==> config.mk <==
export PLATFORM = asap7
export DESIGN_NAME = eaglesong_absorb
export DESIGN_NICKNAME = d
export VERILOG_FILES = /design/src/rtl/eaglesong_absorb.sv
export SDC_FILE = /design/constraint.sdc
export NUM_CORES = 2
export LEC_CHECK = 0
export ABC_CLOCK_PERIOD_IN_PS = 340
export BUFFER_PORTS_ARGS = -buffer_cell BUFx2_ASAP7_75t_R
export CAP_MARGIN = 15
export CORE_AREA = 2.5 2.5 51.1 51.3
export CORNER = TC
export DETAILED_ROUTE_END_ITERATION = 6
export DIE_AREA = 0 0 53.6 53.8
export MAX_ROUTING_LAYER = M5
export PLACE_DENSITY_LB_ADDON = 0.08
export SYNTH_ARGS = -nofsm -noshare
export SYNTH_HDL_FRONTEND = slang
export SYNTH_SLANG_ARGS = --single-unit
==> constraint.sdc <==
# times in ps, capacitances in fF
create_clock -name clk -period 340 [get_ports clk]
set_input_delay 34 -clock clk [delete_from_list [all_inputs] [get_ports clk]]
set_output_delay 34 -clock clk [all_outputs]
set_load 1 [all_outputs]
==> src/rtl/eaglesong_absorb.sv <==
// eaglesong_absorb: absorbing-phase front end for the Eaglesong sponge.
// Packs a byte stream into 32-bit words, appends the delimiter, XORs each
// 256-bit rate block into the 512-bit state and runs the permutation once
// per block. Optional feature macro: EAGLESONG_ABSORB_LEN_CNT_EN adds the
// msg_len output (saturating count of accepted message bytes).
module eaglesong_absorb #(
    parameter logic [7:0] DELIMITER = 8'h06
) (
    input  logic              clk,
    input  logic              reset_n,
    input  logic              in_valid,
    input  logic [7:0]        in_data,
    input  logic              in_last,
    output logic              in_ready,
    output logic [15:0][31:0] perm_state,
    output logic              perm_start,
    input  logic [15:0][31:0] perm_result,
    input  logic              perm_done,
    output logic [15:0][31:0] state_out,
    output logic              state_valid,
    input  logic              state_ack
`ifdef EAGLESONG_ABSORB_LEN_CNT_EN
    ,
    output logic [31:0]       msg_len
`endif
);

    typedef enum logic [2:0] {
        S_IDLE,
        S_FILL,
        S_LAUNCH,
        S_WAIT,
        S_DONE
    } state_t;

    state_t             cur, nxt;
    logic [15:0][31:0]  st;          // sponge state
    logic [7:0][31:0]   rbuf;        // rate block being filled
    logic [4:0]         bc;          // byte position within the block
    logic               final_blk;   // the block in flight is the last one
    logic               pad_only;    // message ended on a block boundary
    logic               accept;
    logic               done_hit;
    logic [2:0]         widx, didx;
    logic [31:0]        shifted, with_delim;

    assign state_out = st;

    // next-state decode and byte packing helpers
    always_comb begin
        nxt        = cur;
        accept     = in_valid && in_ready && (cur == S_IDLE || cur == S_FILL);
        // perm_start is high exactly during the first WAIT cycle, so it masks
        // a done level left over from the previous block
        done_hit   = (cur == S_WAIT) && perm_done && !perm_start;
        widx       = bc[4:2];
        didx       = widx + 3'd1;
        shifted    = (rbuf[widx] << 8) ^ {24'h0, in_data};
        with_delim = (shifted << 8) ^ {24'h0, DELIMITER};
        case (cur)
            S_IDLE, S_FILL: begin
                if (accept) begin
                    if (in_last || bc == 5'd31) nxt = S_LAUNCH;
                    else                        nxt = S_FILL;
                end
            end
            S_LAUNCH: nxt = S_WAIT;
            S_WAIT: begin
                if (done_hit) begin
                    if (final_blk)     nxt = S_DONE;
                    else if (pad_only) nxt = S_LAUNCH;
                    else               nxt = S_FILL;
                end
            end
            S_DONE: begin
                if (state_ack) nxt = S_IDLE;
            end
            default: nxt = S_IDLE;
        endcase
    end

    // state register and registered handshake/status outputs
    always_ff @(posedge clk or negedge reset_n) begin
        if (!reset_n) begin
            cur         <= S_IDLE;
            in_ready    <= 1'b0;
            state_valid <= 1'b0;
            perm_start  <= 1'b0;
        end else begin
            cur         <= nxt;
            in_ready    <= (nxt == S_IDLE) || (nxt == S_FILL);
            state_valid <= (nxt == S_DONE);
            perm_start  <= (cur == S_LAUNCH);
        end
    end

    // datapath: packing, launch vector, result capture and clearing
    always_ff @(posedge clk or negedge reset_n) begin
        if (!reset_n) begin
            st         <= '0;
            rbuf       <= '0;
            bc         <= '0;
            final_blk  <= 1'b0;
            pad_only   <= 1'b0;
            perm_state <= '0;
        end else begin
            case (cur)
                S_IDLE, S_FILL: begin
                    if (accept) begin
                        bc <= bc + 5'd1;
                        if (in_last && bc != 5'd31) begin
                            final_blk <= 1'b1;
                            // delimiter is the byte after the last one; it
                            // opens the next word when the current one is full
                            if (bc[1:0] == 2'd3) begin
                                rbuf[widx] <= shifted;
                                rbuf[didx] <= {24'h0, DELIMITER};
                            end else begin
                                rbuf[widx] <= with_delim;
                            end
                        end else begin
                            rbuf[widx] <= shifted;
                            if (in_last) pad_only <= 1'b1;
                        end
                    end
                end
                S_LAUNCH: begin
                    for (int i = 0; i < 8; i++) perm_state[i] <= st[i] ^ rbuf[i];
                    for (int i = 8; i < 16; i++) perm_state[i] <= st[i];
                    rbuf <= '0;
                    bc   <= '0;
                end
                S_WAIT: begin
                    if (done_hit) begin
                        st <= perm_result;
                        if (!final_blk && pad_only) begin
                            rbuf[0]   <= {24'h0, DELIMITER};
                            final_blk <= 1'b1;
                            pad_only  <= 1'b0;
                        end
                    end
                end
                S_DONE: begin
                    if (state_ack) begin
                        st        <= '0;
                        final_blk <= 1'b0;
                        pad_only  <= 1'b0;
                    end
                end
                default: ;
            endcase
        end
    end

`ifdef EAGLESONG_ABSORB_LEN_CNT_EN
    // saturating count of accepted bytes, cleared when the result is released
    always_ff @(posedge clk or negedge reset_n) begin
        if (!reset_n) begin
            msg_len <= '0;
        end else if (cur == S_DONE && state_ack) begin
            msg_len <= '0;
        end else if (accept && msg_len != 32'hFFFF_FFFF) begin
            msg_len <= msg_len + 32'd1;
        end
    end
`endif

endmodule

Word level (Yosys, flattened, before mapping)
Cells that the tools add are included.
{"block": "totals", "reg_bits": 1293, "latchBits": 0, "ram_bits": 0, "mem_bits_ro": 0, "output_inout_bits": 1027, "word_cells": 145, "mem_count": 0}
{"block": "op_classes", "n_addsub": 2, "n_mul": 0, "n_div": 0, "magnitude_cmp": 4, "n_eq_ne": 16, "shifts": 0, "n_mux": 39, "bitwise": 12, "n_reduce_logical": 25}
{"op": "512-bit two-way mux", "n": 2}
{"op": "512-bit one-hot mux with 2 select lines", "n": 1}
{"op": "256-bit two-way mux", "n": 3}
{"op": "256-bit bitwise mux", "n": 2}
{"op": "224-bit one-hot mux with 2 select lines", "n": 1}
{"op": "32-bit XOR", "n": 8}
{"op": "240-bit AND", "n": 1}
{"op": "240-bit NOT", "n": 1}
{"op": "32-bit demux with 3-bit select", "n": 2}
{"op": "32-bit two-way mux", "n": 4}
{"op": "32-bit binary-select mux with 3-bit select", "n": 1}
{"op": "32-bit one-hot mux with 3 select lines", "n": 1}
{"op": "32-bit by 8-bit XOR with 32-bit output", "n": 1}
{"op": "24-bit two-way mux", "n": 1}
{"op": "16-bit OR", "n": 1}
{"op": "3-bit two-way mux", "n": 4}
{"op": "2-bit != test (second input constant)", "n": 6}
{"op": "3-bit one-hot mux with 4 select lines", "n": 1}
{"op": "1-bit two-way mux", "n": 10}
{"op": "5-bit one-hot mux with 2 select lines", "n": 1}
{"op": "1-bit logical AND", "n": 8}
{"op": "3-bit by 4-bit < comparator with 1-bit output (second input constant)", "n": 2}
{"op": "7-bit AND reduction", "n": 1}
{"op": "3-bit by 1-bit == test with 1-bit output (second input constant)", "n": 2}
{"op": "22 further kinds", "n": 33}

Longest topological paths before layout
{"block": "depth", "word_depth": 11, "mapped_depth": 9, "depth_no_buf": 6}

Least setup slack after synthesis
OpenSTA, ideal clock, no wires.
{"block": "synth_path", "path_type": "register -> register", "startpoint": "reg bc[0]", "endpoint": "reg rbuf[137] (netlist name)", "arrival_ps": 293.5, "required_ps": 321.1, "setup_slack_ps": 27.6, "stages_incl_launch_ff": 10, "path_buffers": 3, "synth_period_minus_slack_ps": 312.4, "path_cell_list": "DFFASRHQNx1 > OR2x2 > BUFx6f > INVx1 > AO21x2 > OA21x2 > OA21x2 > BUFx3 > BUFx3 > AO22x2"}
{"block": "synth_between", "elab_chain_cells": 5}
{"element": "start: declaration", "line": "39", "text": "logic [4:0] bc;"}
{"element": "start signal: assignment", "line": "110", "text": "bc <= bc + 5'd1;"}
{"element": "5-bit != test or 2-bit == test (tied branches)", "line": "111, 115"}
{"element": "1-bit logical AND or 256-bit two-way mux (tied branches)", "line": "111, 115"}
{"element": "256-bit two-way mux *", "line": "111", "text": "if (in_last && bc != 5'd31) begin"}
{"element": "256-bit two-way mux *", "line": "109", "text": "if (accept) begin"}
{"element": "224-bit one-hot mux with 2 select lines *", "line": "107", "text": "case (cur)"}
{"element": "end signal: indexed assignment", "line": "116", "text": "rbuf[widx] <= shifted;"}
{"element": "end signal: indexed assignment", "line": "117", "text": "rbuf[didx] <= {24'h0, DELIMITER};"}
{"element": "end signal: indexed assignment", "line": "119", "text": "rbuf[widx] <= with_delim;"}
{"element": "end: declaration", "line": "38", "text": "logic [7:0][31:0] rbuf;"}
Mark *: on every way between the ends. The rest lies on a longest branch, timed or not. The select of a mux whose other input is x is not followed.
A chain may end at the register's enable or synchronous reset.

Worst setup path after layout
{"block": "layout_path", "startpoint": "reg cur[0]", "endpoint": "reg perm_state[55] (netlist name)"}
{"block": "layout_between", "elab_chain_cells": 1}
{"element": "start: declaration", "line": "36", "text": "state_t cur, nxt;"}
{"element": "start signal: assignment", "line": "90", "text": "cur <= nxt;"}
{"element": "3-bit by 2-bit == test with 1-bit output", "line": "107"}
{"element": "end signal: assignment", "line": "105", "text": "perm_state <= '0;"}
{"element": "end: declaration", "line": "15", "text": "output logic [15:0][31:0] perm_state,"}
Every way passes these cells.

==> summary.txt <==
Outcome
  – Status: finished, violations left
  – Failing checks: negative setup slack

Power
  – Worst vdd ir: 10.4 mV
  – PD cells: 19100 nW/µm²
  – Power, Total: 24.9 mW
  – Leakage Power: 1020 nW

Min path
  – Worst Hold Class: primary input to register

STA
  – RSZ-0062 raised after global routing: yes
  – Fin worst setup slack: -35.7 ps
  – Worst Max-Slew Pin Slew: 250 ps
  – Achievable Freq: 2.66 GHz
  – Fin crit share: 1.11
  – Final Skew: 11.8 ps
  – Max-slew violation count: 0
  – Min Tclk post-route: 376 ps
  – # setup viols final: 102
  – Slew margin rel.: 0.217
  – Fin. Hold Viols: 0

Drt
  – Drt pass-1 iters: 4
  – Post-DRT Antenna Nets: 0
  – Vias/cell: 7.23
  – Vias: 84178
  – DRT Wirelength: 37600 µm
  – Iteration-0 DRC Markers: 2117
  – Residual DRC count: 0
  – Routed WL per cell: 3.23 µm

Global route
  – Global-route usage over all layers: 0.194
  – Largest net degree at the start of global routing: 99
  – Grt ovf: 0
  – Vias in the first global route: 71809
  – Global-route wire length before repair: 51500 µm

Logic synthesis
  – Ys Warns: 1
  – Avg Inst Size Synth: 0.146 µm²
  – Cells after Synth: 6336
  – #FFs+latches synth: 1292
  – Top FF cell, synth: DFFASRHQNx1
  – Mapped cell area: 922 µm²
  – Post-synth ARST share: 1.00
  – Synth cell types: 44
  – Post-synthesis sequential area ratio: 0.531

Placement
  – Placed instance area: 1110 µm²
  – DP Worst Slack: -15.2 ps
  – Dpl cells: 9540
  – IO buf count: 1552
  – Placed wire-length estimate: 28300 µm
  – Placer Congestion: 0.682

Cells and area
  – Share of cells above drive strength 1: 0.461
  – Design area: 1310 µm²
  – Final core utilization: 0.554
  – # diodes: 0
  – Area grow syn2layout: 41.8%
  – Final #Nets: 11663
  – Final non-filler cell total: 11648

Critical path
  – RR Startpoint: cur[0]
  – Crit-path slowest cell: DFFASRHQNx1
  – Worst path required time: 417 ps
  – Reg2reg path depth: 6
  – Startpoint Class: register
  – Setup CP Type: register to register
  – Reg2Reg Setup Slack: -36 ps
  – Crit. End Element: register
  – CP bufs+invs: 3
  – Cell-by-cell listing of the critical path: INVx1 -> OR3x1 -> INVx4 -> BUFx24 -> NAND2x2 -> OA21x2
  – CP Max Fanout: 98
  – Top delay family on crit path: buffers and inverters
  – Critical Path AT: 453 ps
  – WP depth: 6
  – Worst path max stage delay: 75 ps
  – CP Launch Point: cur[0]
  – Crit path capture: perm_state[55]
  – R2r endpoint: perm_state[55]

Die
  – Io pins: 1553
  – DIE AREA: 2880 µm²
  – Core Region: 2360 µm²
  – Cell Rows: 180
  – Initial Util: 0.391
  – Die Wd: 53.6 µm
  – Chip height: 53.8 µm

Clocking
  – CTS buffer count: 76
  – Clk sink count: 1292
  – Clock buffer depth: 3
  – H-tree lvl count: 3
  – Clk slew on worst S/H paths: 17 ps
  – Clock Latency Late Sink: 102 ps
  – CTS Root Cell: BUFx16f
  – CTS tree: built

Flow run
  – Max-cap violations: 0
## logic make-up (layout without fill, tap and decap cells)
group           Yosys count  in the layout  synth area share
compound gates         1687           1688             0.192
xor+xnor                257            257            0.0447
buf+inv                1652           5220            0.0936
flops                  1292           1292             0.531
other cells               1           1292         0.0000474
simple gates           1447           1448             0.138
## layout by cell type (no fill, tap or decap), types with 7 or more instances in the layout
cell type and n:
BUFx6f 148, OAI21x1 28, BUFx2 3458, AO21x2 8, AOI22x1 9, BUFx12f 11, OA22x2 12, BUFx16f 14
INVx4 7, AND3x1 589, AOI21x1 9, NAND2x2 27, OAI22x1 67, XNOR2x2 257, BUFx4f 7, AO32x1 67
OR3x1 46, OA33x2 44, INVx1 1205, NAND2x1 594, DFFASRHQNx1 1292, BUFx10 29, AND4x1 12, BUFx24 76
AO22x1 87, AO221x1 18, OA21x2 555, NOR2x1 33, BUFx8 13, AND2x2 109, AO21x1 662, AO222x2 17
OA211x2 74, AO22x2 22, BUFx3 236, OR4x1 10, TIEHIx1 1292
## routing by layer
layer,GRT usage,vias up,wire [µm]
M1,-,28753,-
M2,0.313,47337,12200
M3,0.310,6903,18400
M4,0.0645,1185,5220
M5,0.0401,0,1810
M6,-,0,0
M7,-,-,0
## through the flow
step / hold slack, ps / TNS, ps
floorplan: 12.8 / 0
global placement: 35.5 / -153
detailed placement: 35.5 / -297
CTS: -5.63 / 0
global route: 5.56 / -2335
finish: 17.2 / -1063
## cell usage after synthesis (2+ instances only)
cell            n  area [µm²]
AO21x1        666        58.3
AO22x1         89        11.7
NAND2x2         2       0.292
AOI211x1        2       0.350
AOI21x1         9        1.05
OA21x2        555        56.6
AOI22x1         9        1.31
DFFASRHQNx1  1292         490
AO21x2          3       0.306
OA33x2         44        6.42
BUFx6f          5       0.729
BUFx2         399        29.1
AO32x1         67        7.81
AND4x1         13        1.33
AND2x4          2       0.292
AOI221x1        5        1.02
OA211x2        74        8.63
INVx1        1207        52.8
BUFx3          35        3.06
OA22x2         12        1.75
OR2x2           6       0.525
OR4x1          10        1.02
NOR2x1         34        2.97
AND3x1        590        51.6
AND2x2        113        9.89
NOR2x2          2       0.292
AO22x2         20        2.92
OAI22x1        67        9.77
AO222x2        17        2.97
AND5x1          3       0.350
AO221x1        19        2.77
OAI21x1        28        3.27
BUFx4f          4       0.467
XNOR2x2       257        41.2
NAND2x1       619        54.2
OR3x1          49        4.29
## tightest hold or removal path, stage by stage
cell and delay, ps:
BUFx2 16, BUFx2 18, BUFx2 17, AND3x1 14, BUFx3 16, AO21x1 18
## sequential cells by signal, summed over array words and instances, names as in the netlist
register and count:
state_out 512, in_ready 1, pad_only 1, cur 3
perm_state 512, final_blk 1, bc 5, rbuf 256
perm_start 1
## what timing repair did
| item | CTS | global route |
|---|---|---|
| resized for setup | 5 | 124 |
| setup endpoints to repair | 145 | 539 |
| pin swaps | 1 | 39 |
| gates cloned | 1 | 8 |
| setup buffers | 5 | 19 |
| endpoints found under the hold margin | 717 | 0 |
| hold buffers | 1938 | 0 |
## layout make-up
class | count | area [µm²]
tie | 1292 | 56.5
tap | 451 | 13.2
clock inverter | 18 | 2.51
inverter | 1209 | 53.0
clock buffer | 120 | 39.7
fill | 12552 | 1050
sequential | 1292 | 490
timing repair buffer | 3873 | 304
multi-input combinational | 3393 | 348
## power breakdown
| part | total (mW) | switching (mW) | internal (mW) |
|---|---|---|---|
| clock | 4.33 | 1.72 | 2.61 |
| sequential | 7.97 | 1.09 | 6.88 |
| combinational | 12.6 | 6.33 | 6.28 |
| total | 24.9 | 9.13 | 15.8 |
## worst min path at each step
| stage | startpoint | to | slack (ps) | cells after the start |
|---|---|---|---|---|
| 2_1_floorplan | reset_n | bc[0] | 13 | 0 |
| 3_3_place_gp | reset_n | perm_state[496] | 35 | 1 |
| 3_5_place_dp | reset_n | perm_state[496] | 35 | 1 |
| 4_1_cts | perm_result[297] | state_out[297] | -6 | 6 |
| 5_1_grt | perm_result[456] | state_out[456] | 6 | 6 |
| 6_report | perm_result[454] | state_out[454] | 17 | 6 |
No activity file was read; power rests on OpenSTA's default activity.
